Note: the PDK is modified. The flow below ran on ASAP7 with modified .lib files, in which the cells' delays, pin capacitances and power were randomly rescaled. The results are therefore not those of the original ASAP7. The other PDK files (.lef, .gds, wire RC) are unchanged.

<file path="config.mk">
export PLATFORM = asap7
export DESIGN_NAME = svm_decision
export DESIGN_NICKNAME = d
export VERILOG_FILES = /design/src/rtl/svm_pkg.sv /design/src/rtl/svm_decision_mac.sv /design/src/rtl/svm_decision.sv
export SDC_FILE = /design/constraint.sdc
export NUM_CORES = 2
export LEC_CHECK = 0
export BC_NLDM_LIB_FILES = /design/modified/asap7sc7p5t_AO_RVT_FF_nldm_211120.lib /design/modified/asap7sc7p5t_INVBUF_RVT_FF_nldm_220122.lib /design/modified/asap7sc7p5t_OA_RVT_FF_nldm_211120.lib /design/modified/asap7sc7p5t_SIMPLE_RVT_FF_nldm_211120.lib /design/modified/asap7sc7p5t_SEQ_RVT_FF_nldm_220123.lib
export BUFFER_PORTS_ARGS = -buffer_cell BUFx2_ASAP7_75t_R
export CAP_MARGIN = 20
export CORE_MARGIN = 1.5
export CORE_UTILIZATION = 61
export CORNER = BC
export DETAILED_ROUTE_END_ITERATION = 7
export PLACE_DENSITY = 0.83
export SKIP_LAST_GASP = 1
export SLEW_MARGIN = 30
export SYNTH_ARGS = -nofsm -noshare
export SYNTH_HDL_FRONTEND = slang
export SYNTH_SLANG_ARGS = --single-unit
</file>
<file path="constraint.sdc">
# times in ps, capacitances in fF
create_clock -name clk -period 1480 [get_ports clk]
set_clock_uncertainty 5 [all_clocks]
set_input_delay 296 -clock clk [delete_from_list [all_inputs] [get_ports clk]]
set_output_delay 296 -clock clk [all_outputs]
set_load 0.5 [all_outputs]
</file>
<file path="src/rtl/svm_pkg.sv">
// ---------------------------------------------------------------------------
// svm_pkg
//   Types and width constants shared by the SVM control block and the final
//   decision stage.
//   svm_dec_state_t : decision FSM states (valence accumulate, arousal
//                     accumulate, hold result for the consumer).
//   SVM_NBITS/SVM_KBITS/SVM_ACC_BITS : alpha, kernel and accumulator widths.
// ---------------------------------------------------------------------------
package svm_pkg;

    typedef enum logic [1:0] {
        ACC_V = 2'd0,
        ACC_A = 2'd1,
        HOLD  = 2'd2
    } svm_dec_state_t;

    localparam int SVM_NBITS    = 16;
    localparam int SVM_KBITS    = 32;
    localparam int SVM_ACC_BITS = 56;

endpackage

</file>
<file path="src/rtl/svm_decision_mac.sv">
// ---------------------------------------------------------------------------
// svm_mac
//   Two-stage multiply-accumulate for the SVM decision stage: a registered
//   alpha*kernel product (with phase tag) followed by an accumulator that
//   can be preloaded with a bias.
//   Build option: SVM_DECISION_SATURATE_EN clamps the accumulator to its
//   signed range and raises a sticky sat_o; otherwise the sum wraps.
//
//   clk, rst       : clock, synchronous active-high reset
//   alpha_i        : signed alpha weight
//   kernel_i       : signed kernel value
//   in_vld_i       : alpha/kernel accepted this cycle
//   in_tag_i       : phase of the accepted sample (0 valence, 1 arousal)
//   preload_i      : replace the accumulator with preload_val_i
//   preload_val_i  : bias to load
//   prod_vld_o     : stage-1 product is valid (will be added this cycle)
//   prod_tag_o     : phase tag of the stage-1 product
//   sum_neg_o      : sign of accumulator plus stage-1 product
//   sat_o          : sticky saturation flag (always 0 without the option)
// ---------------------------------------------------------------------------
module svm_mac
    import svm_pkg::*;
#(
    parameter int NBITS    = SVM_NBITS,
    parameter int KBITS    = SVM_KBITS,
    parameter int ACC_BITS = SVM_ACC_BITS,
    parameter logic signed [ACC_BITS-1:0] RST_VAL = '0
) (
    input  logic                       clk,
    input  logic                       rst,
    input  logic signed [NBITS-1:0]    alpha_i,
    input  logic signed [KBITS-1:0]    kernel_i,
    input  logic                       in_vld_i,
    input  logic                       in_tag_i,
    input  logic                       preload_i,
    input  logic signed [ACC_BITS-1:0] preload_val_i,
    output logic                       prod_vld_o,
    output logic                       prod_tag_o,
    output logic                       sum_neg_o,
    output logic                       sat_o
);

    localparam int PROD_W = NBITS + KBITS;
    // One guard bit above the wider operand so overflow is visible
    localparam int SUM_W  = ((ACC_BITS > PROD_W) ? ACC_BITS : PROD_W) + 1;

    logic signed [PROD_W-1:0]   prod_q;
    logic                       prod_vld_q;
    logic                       prod_tag_q;
    logic signed [ACC_BITS-1:0] acc_q;
    logic signed [ACC_BITS-1:0] acc_d;
    logic signed [ACC_BITS-1:0] acc_add;
    logic signed [SUM_W-1:0]    sum_w;

    assign sum_w = SUM_W'(acc_q) + SUM_W'(prod_q);

`ifdef SVM_DECISION_SATURATE_EN
    localparam logic signed [ACC_BITS-1:0] ACC_MAX = {1'b0, {(ACC_BITS-1){1'b1}}};
    localparam logic signed [ACC_BITS-1:0] ACC_MIN = {1'b1, {(ACC_BITS-1){1'b0}}};

    function automatic logic sum_ovf(input logic signed [SUM_W-1:0] v);
        return (v > SUM_W'(ACC_MAX)) || (v < SUM_W'(ACC_MIN));
    endfunction

    function automatic logic signed [ACC_BITS-1:0] sat_acc(input logic signed [SUM_W-1:0] v);
        if (v > SUM_W'(ACC_MAX)) return ACC_MAX;
        if (v < SUM_W'(ACC_MIN)) return ACC_MIN;
        return ACC_BITS'(v);
    endfunction

    logic sat_q;

    assign acc_add = sat_acc(sum_w);
    assign sat_o   = sat_q;

    always_ff @(posedge clk) begin
        if (rst) begin
            sat_q <= 1'b0;
        end else if (prod_vld_q && sum_ovf(sum_w)) begin
            sat_q <= 1'b1;
        end
    end
`else
    assign acc_add = ACC_BITS'(sum_w);
    assign sat_o   = 1'b0;
`endif

    // Preload wins: the final product of a phase is consumed through
    // sum_neg_o in the same cycle the next bias is loaded.
    always_comb begin
        acc_d = acc_q;
        if (preload_i) begin
            acc_d = preload_val_i;
        end else if (prod_vld_q) begin
            acc_d = acc_add;
        end
    end

    // Stage 1: product register
    always_ff @(posedge clk) begin
        if (in_vld_i) begin
            prod_q <= PROD_W'(alpha_i) * PROD_W'(kernel_i);
        end
    end

    // Stage 2: accumulator
    always_ff @(posedge clk) begin
        if (rst) begin
            prod_vld_q <= 1'b0;
            prod_tag_q <= 1'b0;
            acc_q      <= RST_VAL;
        end else begin
            prod_vld_q <= in_vld_i;
            prod_tag_q <= in_tag_i;
            acc_q      <= acc_d;
        end
    end

    assign prod_vld_o = prod_vld_q;
    assign prod_tag_o = prod_tag_q;
    assign sum_neg_o  = acc_add[ACC_BITS-1];

endmodule

</file>
<file path="src/rtl/svm_decision.sv">
// ---------------------------------------------------------------------------
// svm_decision
//   Final SVM classification: accumulates the valence then arousal decision
//   functions from an alpha/kernel stream, adds biases, takes the signs and
//   holds a two-bit result on a valid/ready output.
//   Build option: SVM_DECISION_SATURATE_EN (saturating accumulator; a
//   saturation event also raises overrun).
//
//   clk, rst       : clock, synchronous active-high reset
//   alpha, kernel  : signed support-vector weight and kernel value
//   v_alpha_valid  : sample belongs to the valence phase
//   a_alpha_valid  : sample belongs to the arousal phase
//   dout_valid     : classification available
//   dout_ready     : consumer accepts
//   dout_fire      : dout_valid && dout_ready, returned to control
//   valence        : valence score >= 0
//   arousal        : arousal score >= 0
//   overrun        : sticky error (misplaced sample or saturation)
// ---------------------------------------------------------------------------
module svm_decision
    import svm_pkg::*;
#(
    parameter int NBITS         = SVM_NBITS,
    parameter int KBITS         = SVM_KBITS,
    parameter int ACC_BITS      = SVM_ACC_BITS,
    parameter int VSUP_WIDTH    = 64,
    parameter int ASUP_WIDTH    = 64,
    parameter int LOG_SUP_WIDTH = 7,
    parameter logic signed [ACC_BITS-1:0] V_BIAS = '0,
    parameter logic signed [ACC_BITS-1:0] A_BIAS = '0
) (
    input  logic                    clk,
    input  logic                    rst,
    input  logic signed [NBITS-1:0] alpha,
    input  logic signed [KBITS-1:0] kernel,
    input  logic                    v_alpha_valid,
    input  logic                    a_alpha_valid,
    output logic                    dout_valid,
    input  logic                    dout_ready,
    output logic                    dout_fire,
    output logic                    valence,
    output logic                    arousal,
    output logic                    overrun
);

    localparam logic [LOG_SUP_WIDTH-1:0] V_LAST = LOG_SUP_WIDTH'(VSUP_WIDTH - 1);
    localparam logic [LOG_SUP_WIDTH-1:0] A_LAST = LOG_SUP_WIDTH'(ASUP_WIDTH - 1);

    svm_dec_state_t             state_q;
    logic [LOG_SUP_WIDTH-1:0]   cnt_q;
    logic                       dout_valid_q;
    logic                       valence_q;
    logic                       arousal_q;
    logic                       overrun_q;

    logic                       prod_vld;
    logic                       prod_tag;
    logic                       sum_neg;
    logic                       sat;
    logic                       last_v;
    logic                       last_a;
    logic                       accept_v;
    logic                       accept_a;
    logic                       drop;
    logic                       fire;
    logic                       preload;
    logic signed [ACC_BITS-1:0] preload_val;

    // The final product of a phase sits in stage 1 one cycle before the
    // state flips; samples are judged against the phase they will land in,
    // so the first arousal sample may follow the last valence one directly.
    assign last_v   = prod_vld && !prod_tag && (state_q == ACC_V) && (cnt_q == V_LAST);
    assign last_a   = prod_vld &&  prod_tag && (state_q == ACC_A) && (cnt_q == A_LAST);
    assign accept_v = v_alpha_valid && !a_alpha_valid && (state_q == ACC_V) && !last_v;
    assign accept_a = a_alpha_valid && !v_alpha_valid &&
                      (((state_q == ACC_A) && !last_a) || last_v);
    assign drop     = (v_alpha_valid || a_alpha_valid) && !(accept_v || accept_a);
    assign fire     = dout_valid_q && dout_ready;

    assign preload     = last_v || fire;
    assign preload_val = last_v ? A_BIAS : V_BIAS;

    svm_mac #(
        .NBITS    (NBITS),
        .KBITS    (KBITS),
        .ACC_BITS (ACC_BITS),
        .RST_VAL  (V_BIAS)
    ) u_mac (
        .clk           (clk),
        .rst           (rst),
        .alpha_i       (alpha),
        .kernel_i      (kernel),
        .in_vld_i      (accept_v || accept_a),
        .in_tag_i      (accept_a),
        .preload_i     (preload),
        .preload_val_i (preload_val),
        .prod_vld_o    (prod_vld),
        .prod_tag_o    (prod_tag),
        .sum_neg_o     (sum_neg),
        .sat_o         (sat)
    );

    always_ff @(posedge clk) begin
        if (rst) begin
            state_q      <= ACC_V;
            cnt_q        <= '0;
            dout_valid_q <= 1'b0;
            valence_q    <= 1'b0;
            arousal_q    <= 1'b0;
            overrun_q    <= 1'b0;
        end else begin
            if (drop) begin
                overrun_q <= 1'b1;
            end
            case (state_q)
                ACC_V: begin
                    if (last_v) begin
                        valence_q <= ~sum_neg;
                        cnt_q     <= '0;
                        state_q   <= ACC_A;
                    end else if (prod_vld) begin
                        cnt_q <= cnt_q + 1'b1;
                    end
                end
                ACC_A: begin
                    if (last_a) begin
                        arousal_q <= ~sum_neg;
                        cnt_q     <= '0;
                        state_q   <= HOLD;
                    end else if (prod_vld) begin
                        cnt_q <= cnt_q + 1'b1;
                    end
                end
                HOLD: begin
                    // valid rises one cycle after entering HOLD and falls right after fire
                    if (fire) begin
                        dout_valid_q <= 1'b0;
                        cnt_q        <= '0;
                        state_q      <= ACC_V;
                    end else begin
                        dout_valid_q <= 1'b1;
                    end
                end
                default: state_q <= ACC_V;
            endcase
        end
    end

    assign dout_valid = dout_valid_q;
    assign dout_fire  = fire;
    assign valence    = valence_q;
    assign arousal    = arousal_q;
    assign overrun    = overrun_q | sat;

endmodule

</file>
<file path="asap7_excerpts/config.mk">
# From asap7/config.mk (excerpt)
# The design's config.mk overrides what is set with ?=.
export DONT_USE_CELLS          = *x1p*_ASAP7* *xp*_ASAP7*
export DONT_USE_CELLS          += SDF* ICG*
export IO_PLACER_H             ?= M4
export IO_PLACER_V             ?= M5
export PLACE_DENSITY ?= 0.60
export MIN_ROUTING_LAYER       ?= M2
export MIN_CLK_ROUTING_LAYER   ?= M4
export MAX_ROUTING_LAYER       ?= M7
</file>
<file path="asap7_excerpts/tech.lef">
# From asap7/lef/asap7_tech_1x_201209.lef (excerpt)
LAYER M2
  TYPE ROUTING ;
  DIRECTION HORIZONTAL ;
  WIDTH 0.018 ;
  PITCH 0.045 0.036 ;
END M2
LAYER M3
  TYPE ROUTING ;
  DIRECTION VERTICAL ;
  PITCH 0.036 ;
  WIDTH 0.018 ;
END M3
LAYER M4
  TYPE ROUTING ;
  DIRECTION HORIZONTAL ;
  PITCH 0.048 ;
  WIDTH 0.024 ;
END M4
LAYER M5
  TYPE ROUTING ;
  DIRECTION VERTICAL ;
  PITCH 0.048 ;
  WIDTH 0.024 ;
END M5
LAYER M6
  TYPE ROUTING ;
  DIRECTION HORIZONTAL ;
  PITCH 0.064 ;
  WIDTH 0.032 ;
END M6
LAYER M7
  TYPE ROUTING ;
  DIRECTION VERTICAL ;
  PITCH 0.064 ;
  WIDTH 0.032 ;
  TYPE ROUTING ;
  DIRECTION VERTICAL ;
END M7
# From asap7/lef/asap7sc7p5t_28_R_1x_220121a.lef (excerpt)
SITE asap7sc7p5t
  CLASS CORE ;
  SIZE 0.054 BY 0.270 ;
END asap7sc7p5t
</file>
<file path="asap7_excerpts/setRC.tcl">
# From asap7/setRC.tcl (excerpt)
# kohm/um and fF/um, for estimates until the routed wires are extracted.
set_layer_rc -layer M2 -resistance 4.62311E-02 -capacitance 1.84542E-01
set_layer_rc -layer M3 -resistance 3.63251E-02 -capacitance 1.53955E-01
set_layer_rc -layer M4 -resistance 2.03083E-02 -capacitance 1.89434E-01
set_layer_rc -layer M5 -resistance 1.93005E-02 -capacitance 1.71593E-01
set_layer_rc -layer M6 -resistance 1.18619E-02 -capacitance 1.76146E-01
set_layer_rc -layer M7 -resistance 1.25311E-02 -capacitance 1.47030E-01
set_wire_rc -signal -resistance 3.23151E-02 -capacitance 1.73323E-01
set_wire_rc -clock -resistance 5.13971E-02 -capacitance 1.44549E-01
</file>
<file path="asap7_excerpts/modified/cells.lib">
/* modified .lib: these are not the original PDK's values */
/* Excerpt of the modified library that the flow read. It holds, for a selection of cell families,
   the type with the most total area after synthesis. Some cells of the worst setup path after
   layout are included. Delay tables are given for some arcs of that path, cut to the rows and
   columns near its slews and loads. Of an arc's conditions, only those that set its delay on the
   path are kept. Further tables are examples, with their first few index points only. Units and
   nominal conditions, the same in each file, are given once. Everything else is left out. */
/* /design/modified/asap7sc7p5t_AO_RVT_FF_nldm_211120.lib (modified) */
library (asap7sc7p5t_AO_RVT_FF_nldm_211120) {
  delay_model : table_lookup;
  capacitive_load_unit (1,ff);
  leakage_power_unit : "1pW";
  time_unit : "1ps";
  voltage_unit : "1V";
  input_threshold_pct_fall : 50;
  input_threshold_pct_rise : 50;
  nom_voltage : 0.77;
  output_threshold_pct_fall : 50;
  output_threshold_pct_rise : 50;
  slew_lower_threshold_pct_fall : 10;
  slew_lower_threshold_pct_rise : 10;
  slew_upper_threshold_pct_fall : 90;
  slew_upper_threshold_pct_rise : 90;
  lu_table_template (delay_template_7x7_x1) {
    variable_1 : input_net_transition;
    variable_2 : total_output_net_capacitance;
  }
  cell (AO21x1_ASAP7_75t_R) {
    area : 0.08748;
    leakage_power () {
      value : 75.4539;
    }
    pin (Y) {
      direction : output;
      function : "(A1 * A2) + (B)";
      timing () {
        related_pin : "B";
        timing_sense : positive_unate;
        timing_type : combinational;
        when : "(!A1 * A2)";
        cell_fall (delay_template_7x7_x1) {
          index_1 ("20, 40, 80");
          index_2 ("0.72, 1.44");
          values ( \
            "10.7317, 12.0335", \
            "12.6346, 13.9861", \
            "15.4763, 16.8925" \
          );
        }
      }
    }
    pin (A1) {
      direction : input;
      capacitance : 0.79981;
      rise_capacitance : 0.79981;
      fall_capacitance : 0.78896;
    }
    pin (A2) {
      direction : input;
      capacitance : 0.818083;
      rise_capacitance : 0.818083;
      fall_capacitance : 0.817861;
    }
    pin (B) {
      direction : input;
      capacitance : 0.818457;
      rise_capacitance : 0.808595;
      fall_capacitance : 0.818457;
    }
  }
}
/* /design/modified/asap7sc7p5t_INVBUF_RVT_FF_nldm_220122.lib (modified) */
library (asap7sc7p5t_INVBUF_RVT_FF_nldm_211120) {
  lu_table_template (delay_template_7x7_x1) {
    variable_1 : input_net_transition;
    variable_2 : total_output_net_capacitance;
  }
  power_lut_template (power_template_7x7_x1) {
    variable_1 : input_transition_time;
    variable_2 : total_output_net_capacitance;
  }
  cell (BUFx2_ASAP7_75t_R) {
    area : 0.0729;
    leakage_power () {
      value : 83.4995;
    }
    pin (Y) {
      direction : output;
      function : "A";
      timing () {
        related_pin : "A";
        timing_sense : positive_unate;
        timing_type : combinational;
        cell_fall (delay_template_7x7_x1) {
          index_1 ("5, 10");
          index_2 ("23.04, 46.08, 92.16");
          values ( \
            "30.6627, 51.2865, 92.4739", \
            "31.9125, 52.5293, 93.7167" \
          );
        }
      }
    }
    pin (A) {
      direction : input;
      capacitance : 0.715532;
      rise_capacitance : 0.715532;
      fall_capacitance : 0.715115;
    }
  }
  cell (INVx1_ASAP7_75t_R) {
    area : 0.04374;
    leakage_power () {
      value : 29.3546;
    }
    pin (Y) {
      direction : output;
      function : "!A";
      timing () {
        related_pin : "A";
        timing_sense : negative_unate;
        timing_type : combinational;
        cell_rise (delay_template_7x7_x1) {
          index_1 ("40, 80");
          index_2 ("1.44, 2.88, 5.76, 11.52");
          values ( \
            "11.5396, 16.0805, 22.9565, 34.4105", \
            "15.5926, 21.6457, 30.9025, 44.7701" \
          );
        }
      }
      internal_power () {
        related_pin : "A";
        rise_power (power_template_7x7_x1) {
          index_1 ("5, 10");
          index_2 ("0.72, 1.44, 2.88");
          values ( \
            "0.110841, 0.114156, 0.116876", \
            "0.106721, 0.108716, 0.110735" \
          );
        }
      }
    }
    pin (A) {
      direction : input;
      capacitance : 0.834134;
      rise_capacitance : 0.834087;
      fall_capacitance : 0.834134;
    }
  }
}
/* /design/modified/asap7sc7p5t_OA_RVT_FF_nldm_211120.lib (modified) */
library (asap7sc7p5t_OA_RVT_FF_nldm_211120) {
  lu_table_template (delay_template_7x7_x1) {
    variable_1 : input_net_transition;
    variable_2 : total_output_net_capacitance;
  }
  cell (OA211x2_ASAP7_75t_R) {
    area : 0.11664;
    pin (Y) {
      direction : output;
      function : "(A1 * B * C) + (A2 * B * C)";
      timing () {
        related_pin : "A2";
        timing_sense : positive_unate;
        timing_type : combinational;
        cell_rise (delay_template_7x7_x1) {
          index_1 ("10, 20, 40");
          index_2 ("1.44, 2.88, 5.76");
          values ( \
            "12.0677, 13.7842, 16.6516", \
            "13.7672, 15.472, 18.3193", \
            "16.2671, 18.015, 20.915" \
          );
        }
      }
    }
    pin (A1) {
      direction : input;
      capacitance : 0.676458;
      rise_capacitance : 0.670799;
      fall_capacitance : 0.676458;
    }
    pin (A2) {
      direction : input;
      capacitance : 0.713024;
      rise_capacitance : 0.712584;
      fall_capacitance : 0.713024;
    }
    pin (B) {
      direction : input;
      capacitance : 0.546271;
      rise_capacitance : 0.546271;
      fall_capacitance : 0.537864;
    }
    pin (C) {
      direction : input;
      capacitance : 0.559076;
      rise_capacitance : 0.559076;
      fall_capacitance : 0.548928;
    }
  }
  cell (OA21x2_ASAP7_75t_R) {
    area : 0.10206;
    leakage_power () {
      value : 146.807;
    }
    pin (Y) {
      direction : output;
      function : "(A1 * B) + (A2 * B)";
    }
    pin (A1) {
      direction : input;
      capacitance : 0.772946;
      rise_capacitance : 0.76265;
      fall_capacitance : 0.772946;
    }
    pin (A2) {
      direction : input;
      capacitance : 0.810612;
      rise_capacitance : 0.810612;
      fall_capacitance : 0.810526;
    }
    pin (B) {
      direction : input;
      capacitance : 0.795401;
      rise_capacitance : 0.795401;
      fall_capacitance : 0.786565;
    }
  }
}
/* /design/modified/asap7sc7p5t_SIMPLE_RVT_FF_nldm_211120.lib (modified) */
library (asap7sc7p5t_SIMPLE_RVT_FF_nldm_250407) {
  lu_table_template (delay_template_7x7) {
    variable_1 : input_net_transition;
    variable_2 : total_output_net_capacitance;
  }
  power_lut_template (power_template_7x7) {
    variable_1 : input_transition_time;
    variable_2 : total_output_net_capacitance;
  }
  cell (AND2x2_ASAP7_75t_R) {
    area : 0.08748;
    cell_leakage_power : 154.448;
    leakage_power () {
      value : 154.448;
    }
    pin (Y) {
      direction : output;
      function : "(A * B)";
      timing () {
        related_pin : "B";
        timing_sense : positive_unate;
        timing_type : combinational;
        cell_fall (delay_template_7x7) {
          index_1 ("10, 20, 40");
          index_2 ("1.44, 2.88");
          values ( \
            "15.8829, 18.1712", \
            "19.145, 21.4177", \
            "24.0512, 26.4676" \
          );
        }
      }
      internal_power () {
        related_pin : "B";
        rise_power (power_template_7x7) {
          index_1 ("5, 10");
          index_2 ("1.44, 2.88, 5.76");
          values ( \
            "0.467754, 0.483374, 0.498408", \
            "0.460681, 0.474334, 0.49089" \
          );
        }
      }
    }
    pin (A) {
      direction : input;
      capacitance : 0.803048;
      rise_capacitance : 0.803048;
      fall_capacitance : 0.787015;
    }
    pin (B) {
      direction : input;
      capacitance : 0.819356;
      rise_capacitance : 0.818117;
      fall_capacitance : 0.819356;
    }
  }
  cell (FAx1_ASAP7_75t_R) {
    area : 0.20412;
    cell_leakage_power : 120.707;
    leakage_power () {
      value : 120.707;
    }
    pin (CON) {
      direction : output;
      function : "(!A * !B) + (!A * !CI) + (!B * !CI)";
      timing () {
        related_pin : "A";
        timing_sense : negative_unate;
        timing_type : combinational;
        when : "(!B * CI)";
        cell_fall (delay_template_7x7) {
          index_1 ("10, 20");
          index_2 ("5.76, 11.52");
          values ( \
            "27.0743, 46.255", \
            "28.7581, 47.9488" \
          );
        }
      }
      internal_power () {
        related_pin : "CI";
        rise_power (power_template_7x7) {
          index_1 ("5, 10, 20");
          index_2 ("0.72, 1.44");
          values ( \
            "0.518692, 0.522265", \
            "0.511059, 0.516661", \
            "0.499048, 0.507219" \
          );
        }
      }
    }
    pin (SN) {
      direction : output;
      function : "(A * B * !CI) + (A * !B * CI) + (!A * B * CI) + (!A * !B * !CI)";
    }
    pin (A) {
      direction : input;
      capacitance : 2.12501;
      rise_capacitance : 2.12501;
      fall_capacitance : 2.12306;
    }
    pin (B) {
      direction : input;
      capacitance : 2.33166;
      rise_capacitance : 2.32826;
      fall_capacitance : 2.33166;
    }
    pin (CI) {
      direction : input;
      capacitance : 1.71734;
      rise_capacitance : 1.715;
      fall_capacitance : 1.71734;
    }
  }
  cell (NAND2x1_ASAP7_75t_R) {
    area : 0.08748;
    cell_leakage_power : 68.6414;
    leakage_power () {
      value : 68.6414;
    }
    pin (Y) {
      direction : output;
      function : "(!A) + (!B)";
      timing () {
        related_pin : "A";
        timing_sense : negative_unate;
        timing_type : combinational;
        cell_fall (delay_template_7x7) {
          index_1 ("10, 20");
          index_2 ("1.44, 2.88, 5.76");
          values ( \
            "7.12702, 9.71442, 14.7952", \
            "8.31045, 11.2637, 16.5417" \
          );
        }
      }
    }
    pin (A) {
      direction : input;
      capacitance : 1.33794;
      rise_capacitance : 1.33794;
      fall_capacitance : 1.29618;
    }
    pin (B) {
      direction : input;
      capacitance : 1.33988;
      rise_capacitance : 1.33789;
      fall_capacitance : 1.33988;
    }
  }
  cell (NOR2x1_ASAP7_75t_R) {
    area : 0.08748;
    cell_leakage_power : 44.038;
    leakage_power () {
      value : 44.038;
    }
    pin (Y) {
      direction : output;
      function : "(!A * !B)";
      timing () {
        related_pin : "A";
        timing_sense : negative_unate;
        timing_type : combinational;
        cell_rise (delay_template_7x7) {
          index_1 ("5, 10");
          index_2 ("0.72, 1.44");
          values ( \
            "6.0407, 7.72253", \
            "7.12574, 8.86125" \
          );
        }
      }
    }
    pin (A) {
      direction : input;
      capacitance : 1.05676;
      rise_capacitance : 1.02117;
      fall_capacitance : 1.05676;
    }
    pin (B) {
      direction : input;
      capacitance : 1.07106;
      rise_capacitance : 1.07106;
      fall_capacitance : 1.06916;
    }
  }
  cell (OR2x2_ASAP7_75t_R) {
    area : 0.08748;
    cell_leakage_power : 176.218;
    leakage_power () {
      value : 176.218;
    }
    pin (Y) {
      direction : output;
      function : "(A) + (B)";
      timing () {
        related_pin : "A";
        timing_sense : positive_unate;
        timing_type : combinational;
        cell_rise (delay_template_7x7) {
          index_1 ("5, 10");
          index_2 ("1.44, 2.88, 5.76");
          values ( \
            "10.1414, 11.8137, 14.7617", \
            "11.2495, 12.9175, 15.8709" \
          );
        }
      }
    }
    pin (A) {
      direction : input;
      capacitance : 0.562637;
      rise_capacitance : 0.550281;
      fall_capacitance : 0.562637;
    }
    pin (B) {
      direction : input;
      capacitance : 0.560601;
      rise_capacitance : 0.560601;
      fall_capacitance : 0.560042;
    }
  }
  cell (XOR2x2_ASAP7_75t_R) {
    area : 0.16038;
    cell_leakage_power : 159.297;
    leakage_power () {
      value : 159.297;
    }
    pin (Y) {
      direction : output;
      function : "(A * !B) + (!A * B)";
      timing () {
        related_pin : "B";
        timing_sense : non_unate;
        timing_type : combinational;
        cell_rise (delay_template_7x7) {
          index_1 ("10, 20, 40");
          index_2 ("1.44, 2.88");
          values ( \
            "23.3607, 25.7764", \
            "26.0841, 28.4976", \
            "30.1586, 32.5614" \
          );
        }
      }
    }
    pin (A) {
      direction : input;
      capacitance : 1.36428;
      rise_capacitance : 1.25865;
      fall_capacitance : 1.36428;
    }
    pin (B) {
      direction : input;
      capacitance : 1.48198;
      rise_capacitance : 1.48198;
      fall_capacitance : 1.47302;
    }
  }
}
/* /design/modified/asap7sc7p5t_SEQ_RVT_FF_nldm_220123.lib (modified) */
library (asap7sc7p5t_SEQ_RVT_FF_nldm_220123) {
  lu_table_template (delay_template_7x7) {
    variable_1 : input_net_transition;
    variable_2 : total_output_net_capacitance;
  }
  cell (DFFHQNx1_ASAP7_75t_R) {
    area : 0.2916;
    leakage_power () {
      value : 131.107;
    }
    pin (QN) {
      direction : output;
      function : "IQN";
      timing () {
        related_pin : "CLK";
        timing_sense : non_unate;
        timing_type : rising_edge;
        cell_rise (delay_template_7x7) {
          index_1 ("5, 10");
          index_2 ("0.72, 1.44");
          values ( \
            "30.0419, 33.0067", \
            "31.4417, 34.3712" \
          );
        }
      }
    }
    pin (CLK) {
      direction : input;
      capacitance : 0.52723;
      rise_capacitance : 0.522623;
      fall_capacitance : 0.52723;
    }
    pin (D) {
      direction : input;
      capacitance : 0.627563;
      rise_capacitance : 0.627563;
      fall_capacitance : 0.625449;
    }
    ff (IQN,IQNN) {
      clocked_on : "CLK";
      next_state : "!D";
    }
  }
}
</file>
(results with the modified .lib)
Use of the excerpt's cells after synthesis.
Cells by type: FAx1 (number 456, area 93.079 µm²); AND2x2 (number 508, area 44.440 µm²); INVx1 (number 839, area 36.698 µm²); DFFHQNx1 (number 119, area 34.700 µm²); XOR2x2 (number 157, area 25.180 µm²); NAND2x1 (number 183, area 16.009 µm²); BUFx2 (number 178, area 12.976 µm²); OA21x2 (number 116, area 11.839 µm²); NOR2x1 (number 87, area 7.611 µm²); OR2x2 (number 83, area 7.261 µm²); AO21x1 (number 68, area 5.949 µm²); OA211x2 (number 21, area 2.449 µm²); types not in the excerpt (33) (number 673, area 82.202 µm²); total (number 3488, area 380.392 µm²).

Worst setup path after layout, arc by arc. Loads are pin plus wire capacitance. Wire resistance can move a delay away from a plain table lookup.

Path type: in2reg. Input arrival: 296.0 ps.

Arcs: BUFx2 (pins A->Y, edge in and out fall->fall, input wire delay 0.2 ps, input transition 0.8 ps, output load 38.41 fF, cell delay 27.0 ps); AND2x2 (pins A->Y, edge in and out fall->fall, input wire delay 31.0 ps, input transition 123.4 ps, output load 1.79 fF, cell delay 39.8 ps); FAx1 (pins CI->SN, edge in and out fall->fall, input wire delay 0.1 ps, input transition 11.8 ps, output load 4.58 fF, cell delay 61.5 ps); INVx1 (pins A->Y, edge in and out fall->rise, input wire delay 0.6 ps, input transition 76.7 ps, output load 11.14 fF, cell delay 42.6 ps); XNOR2x2 (pins A->Y, edge in and out rise->fall, input wire delay 0.4 ps, input transition 61.0 ps, output load 2.37 fF, cell delay 32.6 ps); XOR2x2 (pins B->Y, edge in and out fall->rise, input wire delay 0.2 ps, input transition 11.0 ps, output load 2.15 fF, cell delay 24.8 ps); FAx1 (pins A->CON, edge in and out rise->fall, input wire delay 0.1 ps, input transition 10.2 ps, output load 7.76 fF, cell delay 33.5 ps); FAx1 (pins CON->SN, edge in and out fall->rise, input wire delay 0.0 ps, input transition 67.2 ps, output load 0.90 fF, cell delay 17.6 ps); INVx1 (pins A->Y, edge in and out rise->fall, input wire delay 0.0 ps, input transition 23.5 ps, output load 2.20 fF, cell delay 9.7 ps); FAx1 (pins A->CON, edge in and out fall->rise, input wire delay 0.1 ps, input transition 12.5 ps, output load 9.29 fF, cell delay 48.8 ps); FAx1 (pins CON->SN, edge in and out rise->fall, input wire delay 0.0 ps, input transition 101.9 ps, output load 3.75 fF, cell delay 30.9 ps); INVx1 (pins A->Y, edge in and out fall->rise, input wire delay 0.2 ps, input transition 63.1 ps, output load 2.36 fF, cell delay 17.3 ps); FAx1 (pins B->CON, edge in and out rise->fall, input wire delay 0.1 ps, input transition 21.6 ps, output load 4.13 fF, cell delay 25.4 ps); AO21x1 (pins B->Y, edge in and out fall->fall, input wire delay 0.2 ps, input transition 39.3 ps, output load 0.88 fF, cell delay 12.8 ps); AO21x1 (pins A1->Y, edge in and out fall->fall, input wire delay 0.1 ps, input transition 5.7 ps, output load 2.46 fF, cell delay 11.3 ps); NAND3x1 (pins C->Y, edge in and out fall->rise, input wire delay 0.2 ps, input transition 10.2 ps, output load 1.37 fF, cell delay 12.5 ps); AO31x2 (pins B->Y, edge in and out rise->rise, input wire delay 0.1 ps, input transition 15.7 ps, output load 3.57 fF, cell delay 14.2 ps); AO32x1 (pins A1->Y, edge in and out rise->rise, input wire delay 0.3 ps, input transition 9.7 ps, output load 5.05 fF, cell delay 17.9 ps); OA211x2 (pins A2->Y, edge in and out rise->rise, input wire delay 0.7 ps, input transition 21.4 ps, output load 1.88 fF, cell delay 14.4 ps); OA21x2 (pins A1->Y, edge in and out rise->rise, input wire delay 0.3 ps, input transition 7.2 ps, output load 3.89 fF, cell delay 12.1 ps); AO21x1 (pins A1->Y, edge in and out rise->rise, input wire delay 0.5 ps, input transition 10.0 ps, output load 2.83 fF, cell delay 11.3 ps); NAND2x1 (pins A->Y, edge in and out rise->fall, input wire delay 0.3 ps, input transition 11.9 ps, output load 1.96 fF, cell delay 8.2 ps); AND2x2 (pins B->Y, edge in and out fall->fall, input wire delay 0.2 ps, input transition 13.0 ps, output load 1.30 fF, cell delay 16.6 ps); XNOR2x2 (pins B->Y, edge in and out fall->rise, input wire delay 0.1 ps, input transition 7.0 ps, output load 0.87 fF, cell delay 18.4 ps); OA21x2 (pins A2->Y, edge in and out rise->rise, input wire delay 0.1 ps, input transition 6.7 ps, output load 0.65 fF, cell delay 8.6 ps).

Arrival: 902.0 ps. Data required time: 1510.9 ps. Path slack: 608.9 ps.

(results with the modified .lib)
==> results.txt <==
The actual slew at the worst max-slew pin is 178 ps. The core region area came out at 620 um^2. The required arrival time at the worst endpoint came out at 1511 ps. The final critical path time including I/O delays and setup is 871 ps. 0 antenna diodes ended up in the layout.

For the worst-skew pair, the clock arrives at the later sink with an insertion delay of 51 ps. The number of hold buffers added after CTS was 0. The type of element capturing the critical path is a flop. The post-route fraction of the period consumed by the critical path is 58.9%. Counting the buffers created by CTS gives 17. The wire length reported by the detailed router came out at 6580 um. The library cell used most frequently in the layout, excluding fill and tap cells, is INVx1_ASAP7_75t_R. Headroom to the max-slew limit came out at 44.4%.

The final max-slew violation count is 0. The hold slack is 30.8 ps. For this run, the leading register cell type out of synthesis is DFFHQNx1_ASAP7_75t_R.

The post-synthesis net count came out at 3997. Clock-pin slew was measured on the worst setup and hold paths at 7 ps. The final weighted congestion in routability-driven placement came out at 0.598. By instance count, the cell type seen most on the critical path is FAx1_ASAP7_75t_R. On the critical path the largest part of the delay comes from adder cells. Of all cell types, the one taking the most synthesized area is FAx1_ASAP7_75t_R. The portion of the post-synthesis area used by sequential elements is 9.12%. Setup violations remaining at the end of the flow were counted as 0.

The floorplan step defined a die boundary enclosing 782 um^2. The number of rows created at floorplan is 92. Walking the worst path, the cells encountered are BUFx2 > AND2x2 > FAx1 > INVx1 > XNOR2x2 > XOR2x2 > FAx1 > INVx1 > FAx1 > INVx1 > FAx1 > AO21x1 > AO21x1 > NAND3x1 > AO31x2 > AO32x1 > OA211x2 > OA21x2 > AO21x1 > NAND2x1 > AND2x2 > XNOR2x2 > OA21x2.

The critical path is of the in -> reg type. The first routing iteration left 607 violations. The chip width is 28.0 um. The number of standard cells after synthesis came out at 3488. The post-CTS setup repair buffer count came out at 0. The yosys synthesis warning count came out at 1. The worst setup path is launched from a primary input. The aggregate negative setup slack is 0 ps. The worst hold path belongs to the class reg -> reg.

The area added between synthesis and finish is 0.931%. The routed length per instance came out at 1.84 um. The delay of the slowest critical-path stage is 80 ps.

The average size of a mapped cell is 0.109 um^2. The number of sinks driven by the clock tree is 119. The first detailed-routing pass ran for 4 iterations. The share of post-route cells with drive strength above 1 came out at 36.5%. In this run the worst path has a maximum fanout of 35. In the post-synthesis netlist, the biggest area contributors are FAx1_ASAP7_75t_R (24%), AND2x2_ASAP7_75t_R (12%), INVx1_ASAP7_75t_R (9.6%).

The CTS H-tree depth came out at 4. Gates resized during post-CTS repair numbered 0. TritonCTS built the clock tree. In the synthesized netlist the async set-or-reset flop fraction comes to 0%.

The first-pass GRT wire length came out at 11300 um. The overall fraction of global-route tracks in use is 10.5%. The count of antenna-violating nets left after detailed routing is 0.

Setup repair after global routing left no endpoint under its margin. The maximum clock path buffer count came out at 2. The via count of the first global-routing pass was 24375.

The count of fill cells added during filler insertion came out at 3135. Summing every instance area after synthesis gives 380 um^2. The top cell type's share of synthesized area is 24.5%. The count of endpoints failing hold in the final timing report is 0. The top achievable clock speed is 1.15 GHz.

The effective utilization at floorplan came out at 61.4%. In this run, synthesis produced a sequential element count of 119. The number of nets at the end of the flow came out at 3895. The number of placed I/O pins is 58.

After global routing the overflow that remains totals 0. The master cell of the clock root buffer is BUFx8_ASAP7_75t_R. The synthesized netlist contains 45 unique library cells. The flow ran to the end, and the final reports show no timing, DRC or antenna violations.

Detailed routing inserted a total of 25362 vias. The pin count of the biggest net entering global routing is 90. The die extent in y is 28.0 um. The estimated wirelength of the detail-placed design came out at 5540 um. Among all stages on the critical path, the largest delay is contributed by FAx1_ASAP7_75t_R.

The count of buffer and inverter cells on the critical path came out at 4. The via density per instance came out at 7.08. In the routed design, unresolved DRC markers number 0.

The number of max-cap violations came out at 0. The top cell types in the final layout, fill and taps aside, are INVx1_ASAP7_75t_R (839), AND2x2_ASAP7_75t_R (508), FAx1_ASAP7_75t_R (456). The worst path arrival time is 902 ps. The number of buffers added on ports is 57.
[synth_stat cells, drive strengths merged, types with 5 or more instances]
cell	count
AOI211	5
DFFHQN	119
OR2	83
AND3	110
OA21	116
NOR2	87
AND4	20
AND2	510
XOR2	157
MAJ	119
OR5	6
OR4	16
FA	456
OAI21	81
NAND2	184
BUF	183
AOI21	47
AND5	6
OR3	83
XNOR2	127
AO32	7
OA22	5
AO21	69
OA211	21
INV	839
NAND3	8
[registers in the layout, indices dropped and copies added, names as in the netlist]
register and flops:
u_mac.acc_q 56, u_mac.prod_q 48, cnt_q 7, state_q 2, arousal 1, dout_valid 1, overrun_q 1, u_mac.prod_tag_o 1
u_mac.prod_vld_o 1, valence 1
[stage by stage]
step | setup slack [ps] | cell area (um^2) | instances | utilization, %
after global routing | 599 | 384 | 3582 | 62.0
after floorplan | 641 | 380 | 3488 | -
after detailed placement | 572 | 377 | 3550 | 60.8
after CTS | 623 | 383 | 3581 | 61.9
after global placement | 574 | 377 | 3550 | 60.8
final | 609 | 384 | 3582 | 62.0
[logic make-up (layout without fill, tap and decap cells)]
| group | after synthesis | after routing | synth area share [%] |
|---|---|---|---|
| buffers and inverters | 1022 | 932 | 13.2 |
| xor gates and xnor gates | 284 | 284 | 12.0 |
| and+or+nand+nor | 1116 | 1116 | 26.2 |
| DFF | 119 | 119 | 9.12 |
| adders and majority gates | 575 | 575 | 28.6 |
| AOI/OAI and AO/OA | 372 | 372 | 10.9 |
[final timing paths]
check / startpoint / endpoint / slack, ps / cells after the start
worst max-delay path: alpha[3] / u_mac.prod_q[42] / 609 / 23
worst min-delay path: u_mac.prod_q[0] / u_mac.prod_q[0] / 31 / 1
worst max register to register: u_mac.prod_q[0] / valence / 1115 / 19
worst min register to register: u_mac.prod_q[0] / u_mac.prod_q[0] / 31 / 1
[layout make-up]
class	instances	area [um^2]	area share (%)
Inverter	839	36.7	9.56
Multi-Input combinational cell	2347	295	77.0
Clock buffer	21	5.90	1.54
Clock inverter	10	0.758	0.197
Timing Repair Buffer	62	5.00	1.30
Tap cell	184	5.37	1.40
Sequential cell	119	34.7	9.04
[metal layers]
layer  global-route usage (%)  routed length [um]  share of wire (%)
M7                          0                   1              0.015
M6                          0                   0                  0
M5                       1.39                 105                1.6
M4                       2.02                 861                 13
M3                       21.7                3340                 51
M2                       25.8                2270                 35
Power is not shown: default switching activity piles up to over one toggle a cycle in this logic, so the estimate is an artifact.
